`config.mk`:
```
export PLATFORM = asap7
export DESIGN_NAME = reg_write_arbiter
export DESIGN_NICKNAME = d
export VERILOG_FILES = /design/src/rtl/reg_arb_pkg.sv /design/src/rtl/reg_write_arbiter_rr_pick.sv /design/src/rtl/reg_write_arbiter.sv
export SDC_FILE = /design/constraint.sdc
export NUM_CORES = 1
export LEC_CHECK = 0
export BUFFER_PORTS_ARGS = -buffer_cell BUFx3_ASAP7_75t_R
export CORE_AREA = 2 2 11.4 7
export CORNER = WC
export DETAILED_ROUTE_END_ITERATION = 7
export DIE_AREA = 0 0 13.4 9
export PLACE_DENSITY = 0.55
export SETUP_SLACK_MARGIN = 5.0
export SYNTH_ARGS = -nofsm -noshare
export SYNTH_HDL_FRONTEND = slang
export SYNTH_HIERARCHICAL = 1
export SYNTH_MINIMUM_KEEP_SIZE = 0
export SYNTH_SLANG_ARGS = --single-unit
export TNS_END_PERCENT = 100
```
`constraint.sdc`:
```
# times in ps, capacitances in fF
create_clock -name clk -period 280 [get_ports clk]
set_input_delay 14 -clock clk [delete_from_list [all_inputs] [get_ports clk]]
set_output_delay 14 -clock clk [all_outputs]
set_load 5 [all_outputs]
```
`src/rtl/reg_arb_pkg.sv`:
```
// rtl/reg_arb_pkg.sv - shared state encoding and default sizes for reg_write_arbiter
package reg_arb_pkg;

  typedef enum logic [1:0] {
    IDLE  = 2'd0,
    WRITE = 2'd1,
    ACK   = 2'd2
  } state_e;

  localparam int NUM_REQ_DEF = 4;
  localparam int DATA_W_DEF  = 4;

endpackage

```
`src/rtl/reg_write_arbiter_rr_pick.sv`:
```
// rtl/reg_write_arbiter_rr_pick.sv - combinational winner select, searching from start and wrapping
module rr_pick #(
  parameter int N     = 4,
  parameter int IDX_W = $clog2(N)
) (
  input  logic [N-1:0]     req,
  input  logic [IDX_W-1:0] start,
  output logic [IDX_W-1:0] winner,
  output logic             valid
);

  // Walk from farthest to nearest so the requester closest to start overwrites.
  always_comb begin
    int idx;
    idx    = 0;
    winner = '0;
    valid  = 1'b0;
    for (int k = N - 1; k >= 0; k--) begin
      idx = (int'(start) + k) % N;
      if (req[idx]) begin
        winner = IDX_W'(idx);
        valid  = 1'b1;
      end
    end
  end

endmodule

```
`src/rtl/reg_write_arbiter.sv`:
```
// rtl/reg_write_arbiter.sv - arbitrates requester writes into one enabled register
// REG_ARB_RR_EN selects round-robin; otherwise fixed priority with index 0 highest.
module reg_write_arbiter
  import reg_arb_pkg::*;
#(
  parameter int  NUM_REQ = NUM_REQ_DEF,
  parameter int  DATA_W  = DATA_W_DEF,
  localparam int IDX_W   = $clog2(NUM_REQ)
) (
  input  logic                      clk,
  input  logic                      reset_n,
  input  logic [NUM_REQ-1:0]        req,
  input  logic [NUM_REQ*DATA_W-1:0] wdata,
  output logic [NUM_REQ-1:0]        ack,
  output logic                      reg_en,
  output logic [DATA_W-1:0]         reg_d,
  output logic [IDX_W-1:0]          gnt_id,
  output logic                      busy
);

  state_e             state_q, state_d;
  logic [NUM_REQ-1:0] ack_q, ack_d;
  logic               reg_en_q, reg_en_d;
  logic [DATA_W-1:0]  reg_d_q, reg_d_d;
  logic [IDX_W-1:0]   gnt_id_q, gnt_id_d;
  logic               busy_q, busy_d;
  logic [IDX_W-1:0]   start;
  logic [IDX_W-1:0]   winner;
  logic               win_valid;

`ifdef REG_ARB_RR_EN
  logic [IDX_W-1:0] ptr_q, ptr_d;
  assign start = ptr_q;

  always_ff @(posedge clk or negedge reset_n) begin
    if (!reset_n) ptr_q <= '0;
    else          ptr_q <= ptr_d;
  end
`else
  assign start = '0;
`endif

  rr_pick #(.N(NUM_REQ), .IDX_W(IDX_W)) u_pick (
    .req    (req),
    .start  (start),
    .winner (winner),
    .valid  (win_valid)
  );

  always_comb begin
    state_d  = state_q;
    ack_d    = '0;
    reg_en_d = 1'b0;
    reg_d_d  = reg_d_q;
    gnt_id_d = gnt_id_q;
`ifdef REG_ARB_RR_EN
    ptr_d    = ptr_q;
`endif
    case (state_q)
      IDLE: begin
        if (win_valid) begin
          state_d  = WRITE;
          reg_d_d  = wdata[int'(winner)*DATA_W +: DATA_W];
          gnt_id_d = winner;
          reg_en_d = 1'b1;
        end
      end
      WRITE: begin
        state_d         = ACK;
        ack_d[gnt_id_q] = 1'b1;
      end
      ACK: begin
        state_d = IDLE;
`ifdef REG_ARB_RR_EN
        ptr_d = (gnt_id_q == IDX_W'(NUM_REQ - 1)) ? '0 : gnt_id_q + 1'b1;
`endif
      end
      default: state_d = IDLE;
    endcase
    busy_d = (state_d != IDLE);
  end

  always_ff @(posedge clk or negedge reset_n) begin
    if (!reset_n) begin
      state_q  <= IDLE;
      ack_q    <= '0;
      reg_en_q <= 1'b0;
      reg_d_q  <= '0;
      gnt_id_q <= '0;
      busy_q   <= 1'b0;
    end else begin
      state_q  <= state_d;
      ack_q    <= ack_d;
      reg_en_q <= reg_en_d;
      reg_d_q  <= reg_d_d;
      gnt_id_q <= gnt_id_d;
      busy_q   <= busy_d;
    end
  end

  assign ack    = ack_q;
  assign reg_en = reg_en_q;
  assign reg_d  = reg_d_q;
  assign gnt_id = gnt_id_q;
  assign busy   = busy_q;

endmodule
```
# After elaboration in Yosys (flattened, before gate mapping)
# Cells that the tools add are included.
dict set report word_totals {
  reg_bits 14
  inputBits 22
}
dict set report classes {
  order_cmp 2
  n_eq_ne 1
  shifts 1
  muxes 15
  reduce_logical 4
}
# operator count
set op_table {}
lappend op_table {{$shiftx A16 B5 Y4} 1}
lappend op_table {{$mux W2} 5}
lappend op_table {{$mux W1} 7}
lappend op_table {{$mux W4} 1}
lappend op_table {{$pmux W2 S2} 1}
lappend op_table {{$lt A2 B3 Y1 const B} 1}
lappend op_table {{$demux W1 S2} 1}
lappend op_table {{$eq A2 B1 Y1 const B} 1}
lappend op_table {{$ge A2 B1 Y1 const B} 1}
lappend op_table {{$logic_not A2 Y1} 1}
lappend op_table {{$reduce_and A2 Y1} 1}
lappend op_table {{$reduce_bool A2 Y1} 1}
lappend op_table {{$logic_and A1 B1 Y1} 1}

# Longest topological paths before layout
# Gate-level depths: netlist of run 1.
dict set report logic_depth {
  depth_word 7
  mapped_depth 8
}

# Hierarchy
# Netlist of run 1, hierarchy kept.
# module n_inst cells_per_inst area_per_inst_um2
set modules_own_cells {}
lappend modules_own_cells {reg_write_arbiter 1 64 9.185}
lappend modules_own_cells {rr_pick 1 15 1.429}

# Least setup slack after synthesis of run 1
# Ideal clock, no wire load.
dict set report synth_timing {
  path_kind {input -> register}
  startpoint {input req[2]}
  endpoint {register reg_d_q[0] (netlist: reg_d[0])}
  arrival_time_ps 281.3
  t_required_ps 243.8
  path_slack_ps -37.5
  path_stages 8
  path_buffers 2
  path_cell_list {INVx2 > OR3x1 > OA211x2 > BUFx6f > BUFx6f > INVx1 > OA211x2 > AO221x1}
}
dict set report synth_via {
  elab_chain_cells 4
  word_cells_on_any_way 8
  cone_classes {shift: 1; mux: 6; reduce/logical: 1}
}
# element line
set synth_rtl {}
lappend synth_rtl {{start, declared} reg_write_arbiter.sv:12} ;# input logic [NUM_REQ-1:0] req,
lappend synth_rtl {{$mux W2 (3 in a row)} reg_write_arbiter_rr_pick.sv:20} ;# if (req[idx]) begin
lappend synth_rtl {{named net winner[0]} reg_write_arbiter.sv:28} ;# logic [IDX_W-1:0] winner;
lappend synth_rtl {{$shiftx A16 B5 Y4} reg_write_arbiter.sv:63} ;# reg_d_d = wdata[int'(winner)*DATA_W +: DATA_W];
lappend synth_rtl {{end signal, assigned} reg_write_arbiter.sv:95} ;# reg_d_q <= reg_d_d;
lappend synth_rtl {{end, declared} reg_write_arbiter.sv:24} ;# logic [DATA_W-1:0] reg_d_q, reg_d_d;
# The timed path passes the listed nets, and every way through them passes these cells.
# A chain may end at the register's enable or synchronous reset.

==> run summary, run 1 <==
In this run the deepest clock path goes through 2 buffers. STA classifies the critical path endpoint as a flop. At the end of routability-driven placement, the weighted congestion stood at 0.528. Before antenna repair, the detailed router went through 3 iterations.

Measured in cells, the most critical reg-to-reg path has a length of 3. Once placement finished, the instance area stood at 15.9 um2. Along the worst path, the maximum fanout reaches 4. The analysis attributes to cell leakage a power of 169 nW.

The cell family contributing the most delay on the critical path is flip-flops. TritonCTS built the clock tree. The wire length of the first global-routing pass came out at 405 um. Between clock sinks in the finished design, the worst skew comes to 5.24 ps. The overall track demand over capacity in global routing is 2.66%. The min-delay analysis places its worst path in the category input port to flop. The combined buffer and inverter count along the critical path came out at 1. The reg-to-reg startpoint is reg_en.

The first routing iteration left 25 violations. The floorplan step defined a core boundary enclosing 42.9 um2. In this run switching power makes up 40.2% of total power. The area overhead of the layout relative to synthesis was 58.4%; the source-to-sink clock delay at the later pin of the worst-skew pair was 61 ps.

For the pin with the worst max-slew slack, the measured transition is 86.9 ps. The clock slew seen by the registers of the worst setup and hold paths is 37 ps. The number of cells in the design after placement was 174; the number of register bits inferred by synthesis was 13. The total congestion overflow was 0. For this block, the routed nets add up to 260 um of wire.

The most frequent standard cell in the layout excluding fill and tap cells was BUFx3. Worst voltage drop across the vdd grid: 2.75 mV. The switching power summed over all nets is 98.7 uW, and the part of the total power dissipated in the clock network is 10.0%. The detailed router put a total of 86 um of wire on M2. In this run the remaining antenna-violating nets after routing total 0. The library cells used most frequently in the layout, excluding fill and tap cells, are 34 x BUFx3, 18 x BUFx2, 15 x INVx1. Internal power comes to 147 uW. For this run, the post-layout net count is 173.

The Yosys step of the flow raised 33 warnings. Setup repair after global routing could not meet its margin everywhere. The tools report the launch point of the worst path as reg_en.

The number of clock buffers added by TritonCTS is 3. The number of endpoints with negative hold slack in the final report was 0; the detailed-route via count was 932. Highest-delay cell along the critical path: DFFASRHQNx1. The count of final max-slew check failures came out at 0.

By area the synthesized netlist is led by DFFASRHQNx1 46%, INVx1 7.0%, AO221x1 5.5%, OA211x2 5.5%, AO21x1 4.9%. For this design the ratio of total power to cell area is 14600 nW/um2. The critical path goes through NAND3x1 -> BUFx3 -> AO221x1.

The share of the cycle needed by the critical path after routing works out to 99.0%. The worst register-to-register path ends at reg_d[1]. Per report_power, the combinational group accounts for 58.7% of the total. The via count of the first global-routing pass was 888; the count of buffers inserted at the top-level ports was 33. Sequential elements use 46.4% of the synthesized area. Counting every instance in the synthesized netlist gives 79.

The routed design uses 25 um of M4 wire. Of the cells placed in the final design, the portion with a size suffix greater than 1 is 52.0%. For this run, the slowest stage of the critical path takes 112 ps. The count of cells in the finished layout, fillers not included, comes to 184.

The average cell area after synthesis came out at 0.134 um2. Final antenna diode count: 0. The critical path crosses 3 cells after its start point. Timing would allow up to 3610 MHz.

The tools report the destination of the critical timing path as reg_d[1]. The run gives 3 ps as the setup slack on the worst flop-to-flop path. The initial standard-cell utilization of the core came out at 24.8%.

The tool flagged a number of max-cap violations equal to 0. The routed design could run at a clock period as short as 277 ps. The tools report the worst slack on hold paths as 10.3 ps.

In the final layout, the multi-input gates occupy 4.51 um2. The path type of the worst setup path is flop to flop. The tools report the clock root buffer as BUFx2. The tools report the M3 routed wirelength as 113 um. The run finished with clean final reports.

The run gives 10.6 um2 as the post-synthesis instance area. After detailed routing, the average wire length per cell comes to 1.41 um. The number of clock sinks seen by CTS was 13; the data required time of the worst path was 313 ps. The tools report the tightest slew margin relative to the limit as 72.8%. The horizontal die dimension is 13.4 um, and the area of all sequential standard cells is 4.93 um2.

The post-layout instance area is 16.8 um2, and the average via count per standard cell is 5.07. The I/O pin count was 34. STA classifies the critical path startpoint as a flop. The data arrival time of the worst path was 310 ps. The top cell type by area accounts for 46.4% of the synthesized area. After detailed routing, the number of remaining DRC violations is 0. For the detailed-placement wirelength estimate, the log shows 225 um.

Overall die area: 121 um2. Registers are responsible for 31.3% of the overall power. The aggregate negative setup slack was 0 ps; the fill cell total of the finished layout was 229. The tools report the final setup violation count as 0. Largest area contributor in the synthesized netlist: DFFASRHQNx1. The maximum level of the CTS H-tree was 1; the maximum number of pins on one net before global-route repair was 14. The floorplan step set the die height to 9 um. The tools report the row count as 17. For the count of distinct cell types in the synthesized netlist, the log shows 22.
worst min-delay path, cell delays in order:
cell and delay, ps:
BUFx3 21, AO21x1 28, AO221x1 35
cell usage after synthesis:
library cell  number
BUFx6f             2
OR4x2              1
NAND2x1            2
AND4x1             1
AO221x1            4
AND2x2             5
AND3x1             3
DFFASRHQNx1       13
AO21x1             6
AOI21x1            2
OR4x1              1
OR2x2              5
TIEHIx1            1
NAND3x1            1
TIELOx1            1
INVx2              2
NOR2x1             1
OA211x2            5
OR3x1              1
OA21x2             4
OA22x2             1
INVx1             17
power groups by stage:
stage	Sequential, mW	Combinational, mW	Clock, mW
final	0.0770	0.144	0.0246
after global routing	0.0779	0.151	0.0262
after CTS	0.0775	0.139	0.0252
after detailed placement	0.0788	0.133	0
after global placement	0.0786	0.132	0
after floorplan	0.0787	0.0861	0
how the worst min path moves through the flow:
| stage | endpoint | slack (ps) | cells after the start | start |
|---|---|---|---|---|
| detailed placement | busy | 18 | 1 | reset_n |
| finish | reg_d[2] | 10 | 3 | wdata[2] |
| floorplan | ack[0] | -14 | 0 | reset_n |
| global route | reg_d[2] | 7 | 3 | wdata[2] |
| CTS | reg_d[2] | 9 | 3 | wdata[2] |
| global placement | busy | 18 | 1 | reset_n |
flip-flops by register name, summed over array words and instances (netlist names):
signal and flops:
gnt_id 2, busy 1, state_q 1, reg_en 1, ack 4, reg_d 4
through the flow:
step                power, mW  util [%]  setup WS (ps)
global route            0.255      39.2          -6.82
detailed placement      0.212      37.1          -49.3
global placement        0.211      37.1          -46.9
floorplan               0.165         -          -31.8
CTS                     0.242      38.7          0.630
finish                  0.246      39.2           2.75
layout make-up:
| cell class | instances | share of cell area (%) |
|---|---|---|
| Sequential cell | 13 | 29.3 |
| Inverter | 19 | 5.90 |
| Multi-Input combinational cell | 43 | 26.8 |
| Timing Repair Buffer | 49 | 24.6 |
| Clock buffer | 4 | 1.73 |
| Tap cell | 34 | 5.90 |
| Tie cell | 22 | 5.72 |
timing repair:
action,in CTS,in global routing
gates resized for setup,4,3
pin swaps,1,0
hold buffers,3,0
endpoints found under the hold margin,13,0
gates cloned,0,0
setup buffers,1,2
setup endpoints to repair,6,11
logic make-up (layout without fill, tap and decap cells):
| group | Yosys count | in the layout | synth area share (%) |
|---|---|---|---|
| AOI/OAI and AO/OA | 22 | 22 | 23.4 |
| DFF | 13 | 13 | 46.4 |
| buffers and inverters | 21 | 72 | 10.9 |
| other | 2 | 22 | 0.824 |
| and+or+nand+nor | 21 | 21 | 18.5 |
routing by layer:
layer / up-vias / share of wire (%) / GRT usage [%]
M1: 380 / - / -
M2: 464 / 33 / 4.69
M3: 54 / 43 / 5.27
M4: 34 / 9.6 / 1.28
M5: 0 / 13 / 1.90
M6: 0 / 0 / 0
M7: - / 0 / 0
Power figures use the tool's default switching activity.
==> run 2, diff against run 1 <==
--- a/config.mk
+++ b/config.mk
@@ -12,2 +12,3 @@
 export DIE_AREA = 0 0 13.4 9
+export GPL_TIMING_DRIVEN = 1
 export PLACE_DENSITY = 0.55
==> constraint.sdc (replaced) <==
# times in ps, capacitances in fF
create_clock -name clk -period 280 [get_ports clk]
set_input_delay 28 -clock clk [delete_from_list [all_inputs] [get_ports clk]]
set_output_delay 28 -clock clk [all_outputs]
set_load 5 [all_outputs]
==> run 2 against run 1 <==
Against the previous run:
- core utilization grew 0.068 points
- die area stayed put
- flip-flop and latch count unchanged
- the flow now finishes with violations (setup timing)
- fmax is 2.5% lower
- cell count is 0.54% lower
- clock power is 43% higher
- sequential share of layout area down 0.051 points
- hold slack lost 2.3 ps
- via count is 4.7% lower
- power is 5.0% higher
- combinational power increased by 3%
- routed wire length decreased by 0.77%
==> run summary, run 2 (synthesis gave the netlist of run 1 again) <==
The tools report the kind of end point of the critical path as a flop (unchanged). Source-to-sink clock delay at the later pin of the worst-skew pair: 63 ps (was 61 ps). Path type of the worst setup path: flop to flop (unchanged). The logs give 171 nW (was 169 nW) for the leakage component of the power and 2 (unchanged) for the number of buffers between clock root and the deepest sink.

For the wire length on M2, the log shows 83 um (was 86 um). Setup repair after global routing could not meet its margin everywhere. The sum of M4 wire segment lengths after detailed routing came out at 23 um (was 25 um). Most frequent cells in the layout: 35 x BUFx3, 15 x INVx1, 15 x BUFx2 (was 34 x BUFx3, 18 x BUFx2, 15 x INVx1). The setup slack of the critical path after layout is -4.39 ps (was 2.75 ps).

The initial standard-cell utilization of the core is 24.8% (unchanged), and the maximum clock frequency is 3520 MHz (was 3610 MHz). The overall track demand over capacity in global routing is 2.79% (was 2.66%), and the number of nets at the end of the flow is 172 (was 173). The logs give 258 um (was 260 um) for the total routed wirelength and 2.45 mV (was 2.75 mV) for the worst voltage drop across the vdd grid. The clock slew seen by the registers of the worst setup and hold paths is 42 ps (was 37 ps). The number of endpoints with negative hold slack in the final report is 0 (unchanged). For the final antenna diode count, the log shows 0 (unchanged). The vertical extent of the die was 9 um (unchanged).

Data required time of the worst path: 315 ps (was 313 ps). The iteration count of the initial detailed-routing pass is 2 (was 3), and the weighted congestion at the end of routability-driven global placement is 0.529 (was 0.528). The via count of the first global-routing pass was 943 (was 888). The ratio of total power to cell area works out to 15300 nW/um2 (was 14600 nW/um2).

The run finished, with violations left. The run gives 0 (unchanged) as the number of maximum-capacitance constraint violations. The M3 routed wirelength was 112 um (was 113 um); the count of buffers inserted at the top-level ports was 33 (unchanged).

The run gives 0 (unchanged) as the final antenna-violating net count. Data arrival time of the worst path: 319 ps (was 310 ps). The actual transition at the worst max-transition pin was 89.4 ps (was 86.9 ps); the detailed-route via count was 888 (was 932). The tightest slew margin relative to the limit was 72.1% (was 72.8%).

The reg-to-reg startpoint was reg_en (unchanged). Detailed-placement wirelength estimate: 222 um (was 225 um). Maximum level of the CTS H-tree: 1 (unchanged). The worst slack at placement was -64.8 ps (was -49.3 ps); the share of the cycle needed by the critical path after routing was 102% (was 99.0%). Fraction of layout instances using a drive strength above 1: 52.3% (was 52.0%).

Path category of the worst min-delay check: input port to async pin (was input port to flop). The area overhead of the layout relative to synthesis is 58.7% (was 58.4%). For the maximum number of pins on one net before global-route repair, the log shows 14 (unchanged).

The wire length of the first global-routing pass was 424 um (was 405 um); the average via count per standard cell was 4.85 (was 5.07). TritonCTS built the clock tree. Most frequent standard cell in the layout excluding fill and tap cells: BUFx3 (unchanged). Shortest period the worst path allows: 284 ps (was 277 ps). For the non-filler instance count after layout, the log shows 183 (was 184).

The tools report the setup slack on the worst flop-to-flop path as -4 ps (was 3 ps). The number of design rule violations left after detail routing is 0 (unchanged), and the I/O pin count is 34 (unchanged). Number of clock sinks seen by CTS: 13 (unchanged). The count of final max-slew check failures is 0 (unchanged).

The checks that failed: setup timing. The row count is 17 (unchanged), and the clock skew is 5.69 ps (was 5.24 ps). The tools report the clock root buffer as BUFx2 (unchanged). The horizontal die dimension works out to 13.4 um (unchanged). For the number of cells in the design after placement, the log shows 173 (was 174). The total congestion overflow was 0 (unchanged); the placeable core area was 42.9 um2 (unchanged). Critical path launch point type: a flop (unchanged). The tools report the final setup violation count as 4 (was 0). The wire length per cell came out at 1.41 um (about the same).

The first-iteration detailed-routing DRC count is 21 (was 25). The largest fanout of any net on the critical path was 4 (unchanged). The cell depth of the worst flop-to-flop path is 4 (was 3), and the number of buffers added by the clock tree synthesis step is 3 (unchanged).

Worst reg2reg path endpoint: reg_d[2] (was reg_d[1]). The overall die area was 121 um2 (unchanged).
## run 2: cell count changes in the layout (fill, tap and decap cells not counted)
cell    delta
AND2x2     +1
AND2x4     -1
AND4x1     -1
AND4x2     +1
BUFx10     +1
BUFx2      -3
BUFx3      +1
## run 2: worst max path at each step
stage / start / endpoint / slack (ps) / depth (start not counted)
final: reg_en / reg_d[2] / -4 / 4
after global routing: reg_en / reg_d[0] / -12 / 4
after CTS: reg_en / reg_d[2] / -3 / 4
after detailed placement: req[2] / reg_d[0] / -65 / 7
after global placement: req[2] / reg_d[0] / -61 / 7
after floorplan: req[2] / reg_d[0] / -46 / 8
## run 2: timing repair
action	4_1_cts	5_1_grt
resized for setup	1	6
setup buffers	3	1
setup endpoints to repair	3	7
hold buffers	2	0
endpoints found under the hold margin	13	0
pin swaps	2	0
## run 2: final cells by class
class | instances | area [um2]
fillers | 243 | 26.0
repair buffers | 48 | 4.08
tie cells | 22 | 0.962
well taps | 34 | 0.991
multi-input cells | 43 | 4.46
flip-flops and latches | 13 | 4.93
clock buffers | 4 | 0.423
inverters | 19 | 0.991
## run 2: power breakdown
group	leakage (nW)	switching [mW]	internal [mW]
sequential	29.5	0.00731	0.0667
clock	7.07	0.0149	0.0202
combinational	134	0.0780	0.0707
## run 2: stage by stage
step | total power, mW | hold WS (ps) | util, % | area, um2 | TNS, ps
2_1_floorplan | 0.165 | -0.248 | - | 11.7 | -181
3_3_place_gp | 0.213 | 32.0 | 36.9 | 15.8 | -363
3_5_place_dp | 0.213 | 32.8 | 36.9 | 15.8 | -372
4_1_cts | 0.254 | 8.12 | 38.8 | 16.7 | -12.1
5_1_grt | 0.269 | 6.80 | 39.3 | 16.8 | -60.5
6_report | 0.258 | 7.96 | 39.3 | 16.8 | -15.3
## run 2: layer usage
| layer | vias to the layer above | GRT usage [%] | share of wire [%] |
|---|---|---|---|
| M7 | - | 0 | 0 |
| M6 | 0 | 0 | 0 |
| M5 | 0 | 2.29 | 15 |
| M4 | 35 | 1.28 | 8.9 |
| M3 | 43 | 5.69 | 43 |
| M2 | 432 | 4.54 | 32 |
| M1 | 378 | - | - |
## run 2: worst max-delay path, cell delays in order (launching register included)
cell and delay [ps]:
DFFASRHQNx1 94, BUFx3 34, AND4x2 57, OA211x2 42, AO221x1 29
==> run 3, diff against run 2 <==
BUFFER_PORTS_ARGS = not set   (was -buffer_cell BUFx3_ASAP7_75t_R)
DONT_BUFFER_PORTS = 1   (was not set)
PLACE_DENSITY = 0.48   (was 0.55)
==> run 3 against run 2 <==
Against the previous run:
- fmax is 0.62% lower
- first-iteration DRC count is 43% higher
- flip-flop and latch count stayed put
- clock power is 3% lower
- sequential power is 0.9% higher
- sequential share of layout area is 5.3 points higher
- clock skew is 0.13 ps lower
- the flow still finishes with violations (setup timing)
- final area is 15% lower
- largest power group unchanged
- critical path type unchanged
==> run summary, run 3 (synthesis gave the netlist of run 1 again) <==
The run finished, with violations left. Failing checks: setup timing (unchanged). The logs give 226 um (was 222 um) for the detailed-placement wirelength estimate and 31.9% (was 28.7%) for the sequential share of power.

The switching share of power works out to 40.8% (was 38.8%). The run gives 5.55 ps (was 5.69 ps) as the clock skew. The run gives -18.8 ps (was -15.3 ps) as the aggregate negative setup slack. The tools report the source-to-sink clock delay at the later pin of the worst-skew pair as 62 ps (was 63 ps). The sum of M4 wire segment lengths after detailed routing was 32 um (was 23 um). The tools report the reg-to-reg startpoint as reg_en (unchanged). The maximum clock frequency was 3490 MHz (was 3520 MHz); the number of nets at the end of the flow was 144 (was 172).

The count of buffers inserted at the top-level ports works out to 0 (was 33). The weighted congestion at the end of routability-driven global placement is 0.523 (was 0.529). The part of the total power dissipated in the clock network came out at 14.6% (was 13.6%). Power consumption: 234 uW (was 258 uW). The initial standard-cell utilization of the core is 24.8% (unchanged).

The worst reg2reg path endpoint was reg_d[2] (unchanged). For the worst slack on hold paths, the log shows 2.48 ps (was 7.96 ps). The number of buffers between clock root and the deepest sink was 2 (unchanged).

The worst hold path passes through 2 cells. Clock root buffer: BUFx2 (unchanged). The most frequent standard cell in the layout excluding fill and tap cells is BUFx2 (was BUFx3).

Most frequent cells in the layout: 19 x BUFx2, 15 x INVx1, 13 x DFFASRHQNx1, 13 x TIEHIx1, 9 x TIELOx1 (was 35 x BUFx3, 15 x INVx1, 15 x BUFx2). Highest-delay cell along the critical path: DFFASRHQNx1 (unchanged). For the setup slack on the worst flop-to-flop path, the log shows -6 ps (was -4 ps). The number of design rule violations left after detail routing is 0 (unchanged). The placed instance area is 13.2 um2 (was 15.8 um2), and the maximum number of pins on one net before global-route repair is 14 (unchanged).

The placeable core area came out at 42.9 um2 (unchanged). The stage delay of the slowest cell on the critical path is 92 ps (was 94 ps), and the horizontal die dimension is 13.4 um (unchanged). The wire length per cell was 1.70 um (was 1.41 um); the number of clock sinks seen by CTS was 13 (unchanged). The run gives 312 ps (was 315 ps) as the data required time of the worst path. The I/O pin count is 34 (unchanged).

The kind of end point of the critical path is a flop (unchanged). The tools report the origin of the worst min-delay path as wdata[0]. The combined buffer and inverter count along the critical path was 1 (unchanged). The largest fanout of any net on the critical path came out at 4 (unchanged). The tools report the tightest slew margin relative to the limit as 72.5% (was 72.1%).

The run gives 0 (unchanged) as the number of endpoints with negative hold slack in the final report. Critical path launch point type: a flop (unchanged). The tools report the data arrival time of the worst path as 318 ps (was 319 ps). The run gives 95.5 uW (was 100 uW) as the switching power summed over all nets. The run gives 139 uW (was 158 uW) as the internal power. The area overhead of the layout relative to synthesis works out to 34.3% (was 58.7%). Leakage component of the power: 121 nW (was 171 nW).

Setup repair after global routing could not meet its margin everywhere. The clock slew seen by the registers of the worst setup and hold paths was 38 ps (was 42 ps); the iteration count of the initial detailed-routing pass was 3 (was 2). For the M3 routed wirelength, the log shows 97 um (was 112 um).

For the via count of the first global-routing pass, the log shows 747 (was 943). For the wire length of the first global-routing pass, the log shows 401 um (was 424 um). The path category of the worst min-delay check was input port to flop (was input port to async pin). The wire length on M2 is 97 um (was 83 um), and the total routed wirelength is 264 um (was 258 um). Average via count per standard cell: 5.25 (was 4.85).

The worst voltage drop across the vdd grid is 2.20 mV (was 2.45 mV), and the ratio of total power to cell area is 16400 nW/um2 (was 15300 nW/um2). The overall track demand over capacity in global routing was 2.72% (was 2.79%); the row count was 17 (unchanged). For the final setup violation count, the log shows 5 (was 4). Combinational power share: 53.5% (was 57.7%). The cell depth of the worst flop-to-flop path is 4 (unchanged).

The fraction of layout instances using a drive strength above 1 works out to 41.3% (was 52.3%). For the final antenna-violating net count, the log shows 0 (unchanged). The path type of the worst setup path is flop to flop (unchanged). The dominant delay contributor by cell family on the critical path is flip-flops (unchanged). For the maximum level of the CTS H-tree, the log shows 1 (unchanged). The count of final max-slew check failures is 0 (unchanged), and the actual transition at the worst max-transition pin is 87.9 ps (was 89.4 ps). The detailed-route via count was 814 (was 888); the vertical extent of the die was 9 um (unchanged). Ordered list of cells on the worst path: BUFx3 -> AND4x2 -> OA211x2 -> AO221x1 (unchanged). The number of maximum-capacitance constraint violations came out at 0 (unchanged).

Overall die area: 121 um2 (unchanged). For hold timing, the worst endpoint is reg_d[0]. The final design utilization was 33.3% (was 39.3%).

The final antenna diode count is 0 (unchanged), and the first-iteration detailed-routing DRC count is 30 (was 21). Number of buffers added by the clock tree synthesis step: 3 (unchanged). TritonCTS built the clock tree. The setup slack of the critical path after layout is -6.15 ps (was -4.39 ps), and the shortest period the worst path allows is 286 ps (was 284 ps). The post-layout instance area is 14.3 um2 (was 16.8 um2), and the total congestion overflow is 0 (unchanged).

The share of the cycle needed by the critical path after routing is 102% (about the same).
[run 3: how the worst max path moves through the flow]
stage               startpoint  endpoint  slack, ps  cells past startpoint
floorplan               req[2]  reg_d[0]        -46                      8
global placement        req[2]  reg_d[0]        -24                      6
detailed placement      req[2]  reg_d[0]        -27                      6
CTS                     reg_en  reg_d[2]         -9                      4
global route            reg_en  reg_d[2]        -16                      4
finish                  reg_en  reg_d[2]         -6                      4
[run 3: per-stage QoR]
| step | setup slack, ps | cells |
|---|---|---|
| after floorplan | -45.8 | 99 |
| after global routing | -15.6 | 155 |
| after CTS | -9.23 | 154 |
| after detailed placement | -27.2 | 144 |
| final | -6.15 | 155 |
| after global placement | -24.5 | 144 |
[run 3: layer usage]
layer  part of all wire, %  up-vias  global-route usage [%]
M4                      12       27                    2.13
M3                      37       44                    4.27
M2                      37      417                    5.01
M6                       0        2                       0
M1                       -      322                       -
M7                       0        -                       0
M5                      13        2                    2.29
[run 3: what timing repair did]
action                     in CTS  in global routing
pin swaps                       2                  2
gates resized for setup         2                  3
hold endpoints to repair       13                  1
hold buffers                    3                  1
setup buffers                   3                  0
setup endpoints to repair       7                  8
[run 3: layout make-up]
class | instances | area [um2]
clock buffer | 4 | 0.423
fill | 232 | 28.6
inverter | 19 | 0.977
multi-input combinational | 43 | 4.46
sequential | 13 | 4.93
tap | 34 | 0.991
tie | 22 | 0.962
timing repair buffer | 20 | 1.52
[run 3: power by group through the flow]
stage / clock [mW] / sequential (mW) / combinational (mW)
final: 0.0341 / 0.0748 / 0.125
after global routing: 0.0357 / 0.0758 / 0.132
after CTS: 0.0349 / 0.0743 / 0.126
after detailed placement: 0 / 0.0788 / 0.114
after global placement: 0 / 0.0791 / 0.113
after floorplan: 0 / 0.0787 / 0.0861
